[src/rtl/branch_pkg.sv]
// Shared types, opcode constants and control-word helpers for the LEGv8 branch sequencer.
package branch_pkg;

    typedef enum logic [1:0] {
        IDLE   = 2'd0,
        EVAL   = 2'd1,
        LINK   = 2'd2,
        BRANCH = 2'd3
    } state_t;

    typedef enum logic [2:0] {
        OP_B       = 3'd0,
        OP_BL      = 3'd1,
        OP_CBZ     = 3'd2,
        OP_CBNZ    = 3'd3,
        OP_BCOND   = 3'd4,
        OP_BR      = 3'd5,
        OP_ILLEGAL = 3'd6
    } op_t;

    localparam logic [5:0]  OPC_B     = 6'b000101;
    localparam logic [5:0]  OPC_BL    = 6'b100101;
    localparam logic [7:0]  OPC_CBZ   = 8'b10110100;
    localparam logic [7:0]  OPC_CBNZ  = 8'b10110101;
    localparam logic [7:0]  OPC_BCOND = 8'b01010100;
    localparam logic [10:0] OPC_BR    = 11'b11010110000;

    localparam logic [1:0] PSEL_HOLD     = 2'b00;
    localparam logic [1:0] PSEL_INC      = 2'b01;
    localparam logic [1:0] PSEL_REG      = 2'b10;
    localparam logic [1:0] PSEL_REL      = 2'b11;
    localparam logic [1:0] DSEL_PC_PLUS4 = 2'b10;
    localparam logic [4:0] FSEL_PASS_B   = 5'b00101;
    localparam logic [4:0] LINK_REG      = 5'd30;

    typedef struct packed {
        logic [1:0] psel;
        logic [4:0] da;
        logic [4:0] sa;
        logic [4:0] sb;
        logic [4:0] fsel;
        logic       reg_w;
        logic       ram_w;
        logic [1:0] dsel;
        logic       bsel;
        logic       pc_sel;
        logic       sl;
    } ctrl_word_t;

    localparam ctrl_word_t CW_NOP = ctrl_word_t'(29'd0);

    function automatic op_t decode_op(input logic [31:0] instr);
        op_t op;
        if (instr[31:26] == OPC_B) begin
            op = OP_B;
        end else if (instr[31:26] == OPC_BL) begin
            op = OP_BL;
        end else if (instr[31:24] == OPC_CBZ) begin
            op = OP_CBZ;
        end else if (instr[31:24] == OPC_CBNZ) begin
            op = OP_CBNZ;
        end else if (instr[31:24] == OPC_BCOND) begin
            op = OP_BCOND;
        end else if (instr[31:21] == OPC_BR) begin
            op = OP_BR;
        end else begin
            op = OP_ILLEGAL;
        end
        return op;
    endfunction

    // CB* routes Rt through the ALU so the zero flag reflects the live register value.
    function automatic ctrl_word_t cb_eval_word(input logic [4:0] rt);
        ctrl_word_t cw;
        cw      = CW_NOP;
        cw.sb   = rt;
        cw.fsel = FSEL_PASS_B;
        return cw;
    endfunction

    function automatic ctrl_word_t link_word();
        ctrl_word_t cw;
        cw       = CW_NOP;
        cw.da    = LINK_REG;
        cw.dsel  = DSEL_PC_PLUS4;
        cw.reg_w = 1'b1;
        return cw;
    endfunction

    function automatic ctrl_word_t branch_word(input op_t op, input logic taken, input logic [4:0] sa);
        ctrl_word_t cw;
        cw        = CW_NOP;
        cw.pc_sel = 1'b1;
        if (op == OP_ILLEGAL || !taken) begin
            cw.psel = PSEL_INC;
        end else if (op == OP_BR) begin
            cw.psel = PSEL_REG;
            cw.sa   = sa;
        end else begin
            cw.psel = PSEL_REL;
        end
        return cw;
    endfunction

endpackage

[src/rtl/branch_seq_unit_cond_eval.sv]
// Combinational B.cond evaluation of cond[3:0] against the latched {V,C,Z,N} flags.
module branch_cond_eval (
    input  logic [3:0] cond,
    input  logic [3:0] status,
    output logic       taken
);

    logic v_s, c_s, z_s, n_s;
    logic ge_s, gt_s, hi_s;

    assign {v_s, c_s, z_s, n_s} = status;
    assign ge_s = (n_s == v_s);
    assign gt_s = !z_s && ge_s;
    assign hi_s = c_s && !z_s;

    // Condition-code decode; AL and NV are both unconditionally taken.
    always_comb begin
        case (cond)
            4'h0:    taken = z_s;
            4'h1:    taken = !z_s;
            4'h2:    taken = c_s;
            4'h3:    taken = !c_s;
            4'h4:    taken = n_s;
            4'h5:    taken = !n_s;
            4'h6:    taken = v_s;
            4'h7:    taken = !v_s;
            4'h8:    taken = hi_s;
            4'h9:    taken = !hi_s;
            4'hA:    taken = ge_s;
            4'hB:    taken = !ge_s;
            4'hC:    taken = gt_s;
            4'hD:    taken = !gt_s;
            4'hE:    taken = 1'b1;
            4'hF:    taken = 1'b1;
            default: taken = 1'b0;
        endcase
    end

endmodule

[src/rtl/branch_seq_unit.sv]
// Multi-cycle LEGv8 branch sequencer (CBZ/CBNZ/B.cond/B/BL/BR) driving the datapath control word.
// Optional statistics counters are built only when BRANCH_STATS_EN is defined.
module branch_seq_unit
    import branch_pkg::*;
#(
    parameter int DATA_WIDTH = 64,
    parameter int CNT_WIDTH  = 16
) (
    input  logic                  clock,
    input  logic                  reset_n,
    input  logic                  start,
    input  logic [31:0]           instruction,
    input  logic [3:0]            status,
    input  logic                  alu_zero,
    input  logic                  stats_clr,
    output logic                  busy,
    output logic                  done,
    output logic                  branch_taken,
    output logic                  illegal,
    output logic [28:0]           controlWord,
    output logic [DATA_WIDTH-1:0] K,
    output logic [CNT_WIDTH-1:0]  taken_count,
    output logic [CNT_WIDTH-1:0]  not_taken_count
);

    state_t                state_r, state_next_s;
    op_t                   op_r, op_in_s;
    logic [3:0]            status_r, cond_r;
    logic [4:0]            sa_r;
    logic                  taken_r, taken_eval_s, cond_taken_s;
    logic                  accept_s;
    ctrl_word_t            cw_r, cw_next_s;
    logic [DATA_WIDTH-1:0] k_r, k_next_s, k_dec_s;
    logic                  busy_r, busy_next_s;
    logic                  done_r, done_next_s;
    logic                  taken_out_r, taken_out_next_s;
    logic                  illegal_r, illegal_next_s;

    assign op_in_s = decode_op(instruction);

    // Branch offset for the incoming instruction; captured into K as EVAL is entered.
    always_comb begin
        case (op_in_s)
            OP_B, OP_BL:
                k_dec_s = {{(DATA_WIDTH-26){instruction[25]}}, instruction[25:0]};
            OP_CBZ, OP_CBNZ, OP_BCOND:
                k_dec_s = {{(DATA_WIDTH-19){instruction[23]}}, instruction[23:5]};
            default:
                k_dec_s = {DATA_WIDTH{1'b0}};
        endcase
    end

    branch_cond_eval u_cond_eval (
        .cond   (cond_r),
        .status (status_r),
        .taken  (cond_taken_s)
    );

    // Branch resolution during EVAL; alu_zero carries the real Rt compare for CB*.
    always_comb begin
        case (op_r)
            OP_CBZ:             taken_eval_s = alu_zero;
            OP_CBNZ:            taken_eval_s = !alu_zero;
            OP_BCOND:           taken_eval_s = cond_taken_s;
            OP_B, OP_BL, OP_BR: taken_eval_s = 1'b1;
            default:            taken_eval_s = 1'b0;
        endcase
    end

    // Next-state and next-output logic; outputs are registered alongside the state they describe.
    always_comb begin
        state_next_s     = state_r;
        cw_next_s        = CW_NOP;
        k_next_s         = k_r;
        busy_next_s      = 1'b0;
        done_next_s      = 1'b0;
        taken_out_next_s = 1'b0;
        illegal_next_s   = 1'b0;
        accept_s         = 1'b0;
        case (state_r)
            IDLE: begin
                if (start) begin
                    accept_s     = 1'b1;
                    state_next_s = EVAL;
                    busy_next_s  = 1'b1;
                    k_next_s     = k_dec_s;
                    if (op_in_s == OP_CBZ || op_in_s == OP_CBNZ) begin
                        cw_next_s = cb_eval_word(instruction[4:0]);
                    end else begin
                        cw_next_s = CW_NOP;
                    end
                end else begin
                    k_next_s = {DATA_WIDTH{1'b0}};
                end
            end
            EVAL: begin
                busy_next_s = 1'b1;
                if (op_r == OP_BL) begin
                    state_next_s = LINK;
                    cw_next_s    = link_word();
                end else begin
                    state_next_s     = BRANCH;
                    done_next_s      = 1'b1;
                    taken_out_next_s = taken_eval_s;
                    illegal_next_s   = (op_r == OP_ILLEGAL);
                    cw_next_s        = branch_word(op_r, taken_eval_s, sa_r);
                end
            end
            LINK: begin
                state_next_s     = BRANCH;
                busy_next_s      = 1'b1;
                done_next_s      = 1'b1;
                taken_out_next_s = taken_r;
                cw_next_s        = branch_word(op_r, taken_r, sa_r);
            end
            BRANCH: begin
                state_next_s = IDLE;
                k_next_s     = {DATA_WIDTH{1'b0}};
            end
            default: begin
                state_next_s = IDLE;
                k_next_s     = {DATA_WIDTH{1'b0}};
            end
        endcase
    end

    // State register plus the instruction fields and flags latched on an accepted start.
    always_ff @(posedge clock or negedge reset_n) begin
        if (!reset_n) begin
            state_r  <= IDLE;
            op_r     <= OP_ILLEGAL;
            status_r <= 4'd0;
            cond_r   <= 4'd0;
            sa_r     <= 5'd0;
            taken_r  <= 1'b0;
        end else begin
            state_r <= state_next_s;
            if (accept_s) begin
                op_r     <= op_in_s;
                status_r <= status;
                cond_r   <= instruction[3:0];
                sa_r     <= instruction[9:5];
            end
            if (state_r == EVAL) begin
                taken_r <= taken_eval_s;
            end
        end
    end

    // Registered outputs; reset drops straight back to the NOP word.
    always_ff @(posedge clock or negedge reset_n) begin
        if (!reset_n) begin
            cw_r        <= CW_NOP;
            k_r         <= {DATA_WIDTH{1'b0}};
            busy_r      <= 1'b0;
            done_r      <= 1'b0;
            taken_out_r <= 1'b0;
            illegal_r   <= 1'b0;
        end else begin
            cw_r        <= cw_next_s;
            k_r         <= k_next_s;
            busy_r      <= busy_next_s;
            done_r      <= done_next_s;
            taken_out_r <= taken_out_next_s;
            illegal_r   <= illegal_next_s;
        end
    end

    assign controlWord  = cw_r;
    assign K            = k_r;
    assign busy         = busy_r;
    assign done         = done_r;
    assign branch_taken = taken_out_r;
    assign illegal      = illegal_r;

`ifdef BRANCH_STATS_EN
    logic [CNT_WIDTH-1:0] taken_cnt_r, not_taken_cnt_r;

    // Saturating outcome counters for legal branches; a clear in the same cycle wins.
    always_ff @(posedge clock or negedge reset_n) begin
        if (!reset_n) begin
            taken_cnt_r     <= {CNT_WIDTH{1'b0}};
            not_taken_cnt_r <= {CNT_WIDTH{1'b0}};
        end else if (stats_clr) begin
            taken_cnt_r     <= {CNT_WIDTH{1'b0}};
            not_taken_cnt_r <= {CNT_WIDTH{1'b0}};
        end else if (done_r && !illegal_r) begin
            if (taken_out_r) begin
                if (taken_cnt_r != {CNT_WIDTH{1'b1}}) begin
                    taken_cnt_r <= taken_cnt_r + {{(CNT_WIDTH-1){1'b0}}, 1'b1};
                end
            end else begin
                if (not_taken_cnt_r != {CNT_WIDTH{1'b1}}) begin
                    not_taken_cnt_r <= not_taken_cnt_r + {{(CNT_WIDTH-1){1'b0}}, 1'b1};
                end
            end
        end
    end

    assign taken_count     = taken_cnt_r;
    assign not_taken_count = not_taken_cnt_r;
`else
    logic unused_stats_clr_s;

    assign unused_stats_clr_s = stats_clr;
    assign taken_count        = {CNT_WIDTH{1'b0}};
    assign not_taken_count    = {CNT_WIDTH{1'b0}};
`endif

endmodule
[config.mk]
export PLATFORM = asap7
export DESIGN_NAME = branch_seq_unit
export DESIGN_NICKNAME = d
export VERILOG_FILES = /design/src/rtl/branch_pkg.sv /design/src/rtl/branch_seq_unit_cond_eval.sv /design/src/rtl/branch_seq_unit.sv
export SDC_FILE = /design/constraint.sdc
export NUM_CORES = 1
export LEC_CHECK = 0
export BUFFER_PORTS_ARGS = -buffer_cell BUFx4_ASAP7_75t_R
export CAP_MARGIN = 10
export CORE_MARGIN = 2
export CORE_UTILIZATION = 51
export CORNER = BC
export CTS_BUF_LIST = BUFx8_ASAP7_75t_R
export DETAILED_ROUTE_END_ITERATION = 12
export PLACE_DENSITY = 0.85
export SLEW_MARGIN = 20
export SYNTH_ARGS = -nofsm -noshare
export SYNTH_HDL_FRONTEND = slang
export SYNTH_SLANG_ARGS = --single-unit
export TNS_END_PERCENT = 10
[constraint.sdc]
# times in ps, capacitances in fF
create_clock -name clock -period 220 [get_ports clock]
set_input_delay 33 -clock clock [delete_from_list [all_inputs] [get_ports clock]]
set_output_delay 33 -clock clock [all_outputs]
set_load 3 [all_outputs]
Word level (Yosys, flattened, before mapping)
Index checks and enable logic that the tools add are counted.
{ "op_classes": {"addsub": 0, "mul": 0, "div_mod_pow": 0, "magnitude_cmp": 0, "eq_ne": 36, "shift": 0, "n_mux": 33, "bitwise": 0, "reduce_logical": 25} }
{ "ops": {"columns": ["op", "count"], "rows": [
  ["one-hot mux 64 bit (2 select lines)", 2],
  ["one-hot mux 29 bit (3 select lines)", 1],
  ["two-way mux 64 bit", 1],
  ["two-way mux 17 bit", 2],
  ["equality test 4 bit, second input constant", 8],
  ["two-way mux 29 bit", 1],
  ["equality test 4 x 3 -> 1 bit, second input constant", 4],
  ["equality test 8 bit, second input constant", 2],
  ["two-way mux 5 bit", 3],
  ["one-hot mux 1 bit (15 select lines)", 1],
  ["equality test 3 x 2 -> 1 bit, second input constant", 4],
  ["equality test 3 bit, second input constant", 4],
  ["two-way mux 3 bit", 4],
  ["equality test 11 bit, second input constant", 1],
  ["zero test 1 bit", 10],
  ["two-way mux 2 bit", 5],
  ["equality test 4 x 2 -> 1 bit, second input constant", 2],
  ["equality test 8 x 7 -> 1 bit, second input constant", 1],
  ["two-way mux 1 bit", 8],
  ["one-hot mux 2 bit (4 select lines)", 1],
  ["equality test 3 x 1 -> 1 bit, second input constant", 2],
  ["equality test 6 x 3 -> 1 bit, second input constant", 1],
  ["equality test 6 bit, second input constant", 1],
  ["zero test 3 bit", 2],
  ["other kinds (14)", 23]
]} }
{ "word_totals": {"regBits": 116, "latchBits": 0, "ramBits": 0, "rom_bits": 0, "inputBits": 41, "out_inout_bits": 129, "word_cells": 116, "mem_count": 0} }

Logic depth before layout (Yosys ltp)
Gate-level depths: netlist of run 1.
{ "logic_depth": {"depth_word": 12, "depth_mapped": 7} }

Hierarchy
Synthesis of run 1 repeated with hierarchy kept, for this count alone.
{ "unflattened": {"hier_cells": 387, "hier_area_um2": 51.322} }
{ "by_module_without_submodules": {"columns": ["module", "instances", "cells_each", "area_per_inst_um2", "seq_area_each_um2"], "rows": [
  ["branch_seq_unit", 1, 364, 49.062, 23.882],
  ["branch_cond_eval", 1, 23, 2.260, 0.000]
]} }

Worst setup path before layout of run 1
OpenSTA, ideal clock, no wires.
{ "synth_path": {"kind": "reg-to-reg", "from": "register cond_r[0]", "to": "register taken_out_r (netlist: branch_taken)", "setup_ps": 14.9, "t_arrival_ps": 168.6, "required_ps": 205.1, "setup_slack_ps": 36.5, "path_stages_with_launch": 7, "synth_period_minus_slack_ps": 183.5, "cell_sequence": "DFFASRHQNx1 -> XOR2x2 -> OR5x1 -> NAND2x1 -> AO221x1 -> OR3x1 -> AO33x2"} }
{ "synth_between": {"elab_chain_cells": 6, "word_cells_on_any_way": 21, "classes_between": "eq/ne (15); mux (4); reduce/logical (2)"} }
{ "synth_rtl": {"columns": ["item", "line_no", "source"], "rows": [
  ["start: declaration", "branch_seq_unit.sv:28", "logic [3:0] status_r, cond_r;"],
  ["start signal: assignment", "branch_seq_unit.sv:141", "cond_r <= instruction[3:0];"],
  ["equality test 4 bit", "branch_seq_unit_cond_eval.sv:18", "case (cond)"],
  ["OR reduction 2 bit (no line)", null, null],
  ["one-hot mux 1 bit (15 select lines) (*)", "branch_seq_unit_cond_eval.sv:18", null],
  ["one-hot mux 1 bit (4 select lines) (*)", "branch_seq_unit.sv:61", "case (op_r)"],
  ["two-way mux 1 bit (*)", "branch_seq_unit.sv:98", "if (op_r == OP_BL) begin"],
  ["one-hot mux 1 bit (2 select lines) (*)", "branch_seq_unit.sv:80", "case (state_r)"],
  ["net taken_out_next_s", "branch_seq_unit.sv:36", "logic taken_out_r, taken_out_next_s;"],
  ["end signal: assignment", "branch_seq_unit.sv:164", "taken_out_r <= taken_out_next_s;"],
  ["end: declaration", "branch_seq_unit.sv:36", null]
]} }
Mark *: on every way through the listed nets, which the timed path passes. The rest lies on a longest branch.
A chain may end at the register's enable or synchronous reset.

Final worst setup path of run 1
{ "layout_path": {"from": "register state_r[0]", "to": "register k_r[13] (netlist: K[13])"} }
{ "layout_between": {"elab_chain_cells": 2, "word_cells_on_any_way": 4, "classes_between": "eq/ne (1); mux (1); reduce/logical (2)"} }
{ "layout_rtl": {"columns": ["item", "line_no", "source"], "rows": [
  ["start: declaration", "branch_seq_unit.sv:26", "state_t state_r, state_next_s;"],
  ["start signal: assignment", "branch_seq_unit.sv:137", "state_r <= state_next_s;"],
  ["equality test 2 bit / zero test 2 bit (equally long branches)", "branch_seq_unit.sv:80", null],
  ["one-hot mux 64 bit (2 select lines) / nonzero test 2 bit (equally long branches)", null, null],
  ["end signal: assignment", "branch_seq_unit.sv:154", "k_r <= {DATA_WIDTH{1'b0}};"],
  ["end signal: assignment", "branch_seq_unit.sv:161", "k_r <= k_next_s;"],
  ["end: declaration", "branch_seq_unit.sv:33", "logic [DATA_WIDTH-1:0] k_r, k_next_s, k_dec_s;"]
]} }
Several ways; a longest one is shown, not always the timed one.

==> results of run 1 <==
## synth_stat cells (5+ instances only)
cell / instances / share of area [%]
AND2x2: 12 / 2.1
AND3x1: 14 / 2.4
AO21x1: 17 / 3.0
AO21x2: 7 / 1.4
AO221x2: 11 / 3.5
AO22x1: 11 / 2.9
AO22x2: 6 / 1.7
AO32x1: 8 / 1.9
BUFx2: 95 / 14
DFFASRHQNx1: 63 / 48
INVx1: 60 / 5.2
NAND2x1: 8 / 1.4
NOR2x1: 15 / 2.6
OA21x2: 5 / 1.0
## cell type report
type	count	area share, %
sequential	63	36.6
multi-input combinational	149	25.0
timing repair buffer	135	21.0
tie	103	6.90
inverter	60	4.02
tap	72	3.22
clock buffer	9	2.41
clock inverter	7	0.871
## cell families (layout without fill, tap and decap cells)
family | count (synthesis) | count (layout) | synth area share (%)
AOI/OAI and AO/OA | 73 | 73 | 17.6
xor gates and xnor gates | 6 | 6 | 1.94
buffers and inverters | 158 | 211 | 19.8
DFF | 63 | 63 | 47.5
other | 2 | 103 | 0.174
and+or+nand+nor | 70 | 70 | 13.0
## worst register-to-register path, stage by stage (launching register included)
cell         delay [ps]
DFFASRHQNx1          59
INVx1                22
NAND2x1              20
NAND2x1              16
BUFx3                26
AO32x1               38
AO21x2               13
## through the flow
step / hold slack, ps / cell area [um2] / total power (uW)
2_1_floorplan: 7.21 / 54.6 / 1080
3_3_place_gp: 41.6 / 63.1 / 1180
3_5_place_dp: 41.7 / 63.1 / 1190
4_1_cts: 7.60 / 65.3 / 1570
5_1_grt: 6.36 / 65.3 / 1620
6_report: 4.38 / 65.3 / 1570
## final timing paths
| check | startpoint | endpoint | slack [ps] |
|---|---|---|---|
| setup / recovery | state_r[0]$_DFFE_PN0P_ | K[13]$_DFFE_PN0P_ | 14 |
| hold / removal | reset_n | status_r[2]$_DFFE_PN0P_ | 4 |
| setup reg to reg | state_r[0]$_DFFE_PN0P_ | K[13]$_DFFE_PN0P_ | 14 |
| hold reg to reg | sa_r[3]$_DFFE_PN0P_ | controlWord[20]$_DFF_PN0_ | 41 |
| max in group asynchronous | reset_n | op_r[2]$_DFFE_PN1P_ | 142 |
| min in group clock | instruction[3] | controlWord[15]$_DFF_PN0_ | 8 |
## power by group through the flow
stage	Combinational, uW	Sequential [uW]	Clock (uW)
3_3_place_gp	641	535	0
4_1_cts	652	531	386
5_1_grt	682	537	401
3_5_place_dp	649	537	0
2_1_floorplan	558	518	0
6_report	653	531	384
## metal layers
layer,vias up,global-route usage (%),wire length [um]
M6,0,0,0
M4,105,4.61,185
M3,340,14.2,564
M1,1334,-,-
M7,-,0,0
M5,0,4.18,112
M2,1884,15.2,392
## state kept, by name, indices dropped and copies added (netlist names), 2 cells and up
name and flops:
K 26, sa_r 5, cond_r 4, controlWord 15, status_r 4, state_r 2, op_r 3
==> results by group, run 1 <==
Timing
  • Slew @ Worst Pin: 174 ps
  • RSZ-0062 raised after global routing: no
  • Max frequency: 4850 MHz
  • Pins Over Slew Limit: 0
  • Final setup violating endpoints: 0
  • Final period utilization: 93.8%
  • Worst slew margin: 45.5%
  • Setup TNS: 0 ps
  • Worst setup margin: 13.7 ps
  • Setup Skew: around 1.9 ps
  • Min Tclk post-route: 206 ps
  • Endpoints failing hold: 0

Layout
  • Most common cell after layout, fill and taps aside: BUFx4
  • Finished Layout Cells: 598
  • Share of layout cells above drive strength 1: roughly two fifths
  • Area of the multi-input gates: approximately 16 um2
  • FILL cells: roughly 540
  • Area Growth Syn to Fin: 29.9%
  • Final antenna diode count: 0
  • Layout net count: roughly 560
  • Commonest non-fill, non-tap cells in the layout: BUFx4 (128), DFFASRHQNx1 (63), TIEHIx1 (63)
  • Final design utilization: 68.3%
  • Sequential Area: around 24 um2

Clock network
  • TritonCTS clock tree: done
  • Setup Fix Bufs, Post-CTS: 0
  • Root Buffer: BUFx8
  • Clock sinks: 63
  • Clk slew on worst S/H paths: 11 ps
  • Skew-Pair Late Insertion Delay: a little under 40 ps
  • Hold buffer count at CTS: 0
  • Htree depth: 3
  • Quantity of gates resized following cts: 0
  • CTS Buf Count: 9
  • CTS max path bufs: 2

Power and ir drop
  • Psw: 606 uW
  • Switch share: 38.6%
  • Part of the power in registers: roughly 34%
  • Clock share of power: 24.5%
  • LEAKAGE: approximately 0.034 uW
  • Combinational share of power: 41.6%
  • PD cells: 24000 nW/um2
  • P_int: 963 uW
  • Peak supply drop: about 9.6 mV

Floorplanning
  • Initial Util: a little over half
  • DIE WIDTH: 13.9 um
  • IO Count: 170
  • Core area: 95.5 um2
  • Core Rows: 36
  • Die area: 194 um2
  • Die height: 13.9 um

Synth
  • Mapped Cells: ~370
  • Post-synthesis sequential area ratio: 47.5%
  • Cell Area, Synth: between 50 and 60 um2
  • Yosys warns: 1
  • Netlist cell types: 36
  • Post-synth ARST share: 100%
  • Mapped Avg Cell Area: around 0.14 um2
  • Flops & latches, synth: 63
  • Ys flop type: DFFASRHQNx1

Global route
  • Vias in the first global route: 3433
  • First-pass GRT wire length: 1920 um
  • All-Layer GR Usage: around 7.7%
  • Largest net degree at the start of global routing: 64
  • Grt ovf: 0

Routing
  • Antenna-violating nets left: 0
  • Starting DRC count in detailed routing: between 100 and 150
  • Initial DRT Pass Iterations: 4
  • DR DRC count: 0
  • Vias per inst: just over 6
  • Vias: 3663
  • DR WL/cell: ~2.1 um
  • Final wirelength: ~1300 um

Critical path
  • Crit path DAT: 232 ps
  • Worst R2R Path Depth: 6
  • Nature of the critical path startpoint: flop
  • Critical path fanouts, max: 28
  • Top delay family on crit path: flip-flops
  • CP max stage cell: DFFASRHQNx1
  • CP bufs+invs: 2
  • CP dominant cell by count: NAND2x1
  • Critical-path cell list: INVx1 > NAND2x1 > NAND2x1 > BUFx3 > AO32x1 > AO21x2
  • Critical path data required time: 246 ps
  • Critical Path Max Stage Delay: 59 ps
  • Crit end category: flop
  • Critical Path Stages: 6
  • Kind of critical path: reg -> reg

Min path
  • Tightest Hold Check Type: in -> async

Placed design
  • Dpl ws: 12.7 ps
  • Gpl congestion: 0.559
  • Port bufs: 128
  • HPWL after detailed placement: 1020 um
  • Placed cells: between 500 and 600

Flow run
  • Max Cap Violations: 0

Status
  • Outcome: completed
Power figures use the tool's default switching activity.
==> inputs of run 2 (changes only) <==
- ABC_CLOCK_PERIOD_IN_PS: not set -> 205
- CORE_UTILIZATION: 51 -> 42
- PLACE_DENSITY: 0.85 -> 0.73
- clock period: 220 -> 205 ps (I/O delays scaled with it)
==> run 2 against run 1 <==
  * Global-route usage fell by 0.83 points
  * Register-to-register slack got worse by 3 ps
  * Setup slack lost 2.6 ps
  * Maximum frequency rose by 6.4%
  * Clock-buffer cell count rose by 2
  * Sequential cell count unchanged
  * Core utilization decreased by 11 points
  * Clock power up 9.4%
  * Routed wire length rose by 2.6%
  * Sequential power up 5.5%
  * Die area rose by 15%
  * Critical path type unchanged
==> results by group, run 2 (synthesis results as in run 1) <==
Layout
  • Layout net count: 566 (+0.71%)
  • Most common cell after layout, fill and taps aside: BUFx4
  • Max reg flops: 26 (unchanged)
  • Finished Cell Area: 65.9 um2 (+0.94%)
  • Area Growth Syn to Fin: 31.1%
  • Commonest non-fill, non-tap cells in the layout: BUFx4 (128), DFFASRHQNx1 (63), TIEHIx1 (63)
  • Final antenna diode count: 0 (unchanged)
  • Share of layout cells above drive strength 1: 39.9% (+0.34 points)

Global route
  • Vias in the first global route: 3442 (+0.26%)
  • All-Layer GR Usage: 6.87% (-0.83 points)
  • First-pass GRT wire length: 1950 um (+1.7%)
  • Grt ovf: 0 (unchanged)
  • Largest net degree at the start of global routing: 47 (-27%)

Timing
  • Final period utilization: 94.6% (+0.80 points)
  • Setup TNS: 0 ps (unchanged)
  • RSZ-0062 raised after global routing: no
  • Pins Over Slew Limit: 0 (unchanged)
  • Max frequency: 5160 MHz (+6.4%)
  • Setup Skew: 1.79 ps (-0.105 ps)
  • Endpoints failing hold: 0 (unchanged)
  • Final setup violating endpoints: 0 (unchanged)
  • Slew @ Worst Pin: 96.8 ps (-77.5 ps)
  • Worst slew margin: 69.8% (+24 points)
  • Min Tclk post-route: 194 ps (-12.4 ps)

Power and ir drop
  • PD cells: 25900 nW/um2 (+7.9%)
  • Peak supply drop: 14.1 mV (+48%)
  • LEAKAGE: 0.0346 uW (+1.3%)

Critical path
  • Nature of the critical path startpoint: flop
  • Critical path data required time: 230 ps (-16 ps)
  • Crit end category: flop
  • Critical path fanouts, max: 5 (-82%)
  • Top delay family on crit path: simple AND/OR/NAND/NOR gates
  • CP max stage cell: DFFASRHQNx1
  • Kind of critical path: reg -> reg
  • CP bufs+invs: 0 (-2)
  • Critical Path Max Stage Delay: 54 ps (-5 ps)
  • Critical-path cell list: XOR2x2 > OR5x1 > NAND2x1 > AO221x1 > OR3x1 > AO33x2
  • Crit path DAT: 219 ps (-13 ps)

Clock network
  • TritonCTS clock tree: done
  • Quantity of gates resized following cts: 0 (unchanged)
  • Setup Fix Bufs, Post-CTS: 0 (unchanged)
  • Clk slew on worst S/H paths: 11 ps (about the same)
  • CTS Buf Count: 9 (unchanged)
  • CTS max path bufs: 2 (unchanged)
  • Htree depth: 3 (unchanged)
  • Hold buffer count at CTS: 0 (unchanged)
  • Root Buffer: BUFx8
  • Skew-Pair Late Insertion Delay: 39 ps (about the same)
  • Clock sinks: 63 (unchanged)

Routing
  • DR DRC count: 0 (unchanged)
  • Vias: 3719 (+1.5%)
  • Final wirelength: 1290 um (+2.6%)
  • M2 WL: 417 um (+6.4%)
  • DR WL/cell: 2.12 um (+1.0%)
  • Wire length on M3: 532 um (-5.7%)
  • Starting DRC count in detailed routing: 144 (-2.7%)
  • Initial DRT Pass Iterations: 4 (unchanged)
  • Antenna-violating nets left: 0 (unchanged)
  • WL M4: 206 um (+11%)
  • Vias per inst: 6.13 (about the same)

Floorplanning
  • IO Count: 170 (unchanged)
  • Core Rows: 39 (+8.3%)
  • DIE WIDTH: 14.9 um (+7.3%)
  • Core area: 114 um2 (+20%)
  • Die area: 223 um2 (+15%)
  • Die height: 14.9 um (+7.3%)
  • Initial Util: 43.9% (-8.6 points)

Placed design
  • DP Area: 63.7 um2 (+0.92%)
  • Port bufs: 128 (unchanged)
  • Gpl congestion: 0.586 (+4.8%)
  • HPWL after detailed placement: 1040 um (+2.4%)

Min path
  • Tightest Hold Check Type: in -> async

Flow run
  • Max Cap Violations: 0 (unchanged)

Status
  • Outcome: completed
-- run 2: changes by cell type in the layout (fill, tap and decap cells not counted), sizes merged --
cell  before  now
INV       67   64
BUF      144  150
-- run 2: worst reg2reg max path: cells and delay by family (launching register included) --
kind             cells  stage delay (ps)
AND/OR/NAND/NOR      3               59
AO/OA/AOI/OAI        2               38
flip-flops           1               54
XOR/XNOR             1               29
-- run 2: power by group --
part           internal (uW)  leakage, uW  switching (uW)  total [uW]
sequential               475      0.00665            85.1         560
clock                    248      0.00182             172         420
combinational            355       0.0261             374         729
total                   1080       0.0346             630        1710
-- run 2: final timing paths --
path                                             from                   endpoint  slack [ps]  cells after the start
worst min-delay path                          reset_n          K[24]$_DFFE_PN0P_           6                      1
worst max register to register  cond_r[0]$_DFFE_PN0P_     branch_taken$_DFF_PN0_          11                      6
worst max-delay path            cond_r[0]$_DFFE_PN0P_     branch_taken$_DFF_PN0_          11                      6
min in group clock                     instruction[3]  controlWord[15]$_DFF_PN0_           7                      2
worst min register to register    sa_r[0]$_DFFE_PN0P_  controlWord[17]$_DFF_PN0_          42                      1
max in group asynchronous                     reset_n  controlWord[20]$_DFF_PN0_         137                      2
-- run 2: per-layer routing --
layer  global-route usage [%]  part of all wire [%]
M7                          0                     0
M6                          0                     0
M5                       4.89                    10
M4                       4.55                    16
M3                       11.5                    41
M2                       13.4                    32
-- run 2: layout make-up --
cell class	count	area [um2]
Clock buffer	11	1.92
Timing Repair Buffer	139	14.1
Multi-Input combinational cell	149	16.3
Tie cell	103	4.51
Tap cell	78	2.27
Fill cell	608	48.4
Sequential cell	63	23.9
Inverter	60	2.62
Clock inverter	4	0.248
-- run 2: metrics by stage --
| step | cells | worst slack [ps] | total power (uW) | utilization [%] | hold slack, ps |
|---|---|---|---|---|---|
| 2_1_floorplan | 473 | 21.5 | 1150 | - | 4.96 |
| 3_3_place_gp | 592 | 9.13 | 1280 | 55.7 | 41.9 |
| 6_report | 607 | 11.1 | 1710 | 57.6 | 6.37 |
| 4_1_cts | 607 | 11.2 | 1710 | 57.6 | 5.23 |
| 5_1_grt | 607 | 5.07 | 1770 | 57.6 | 5.05 |
| 3_5_place_dp | 592 | 8.01 | 1290 | 55.7 | 42.0 |
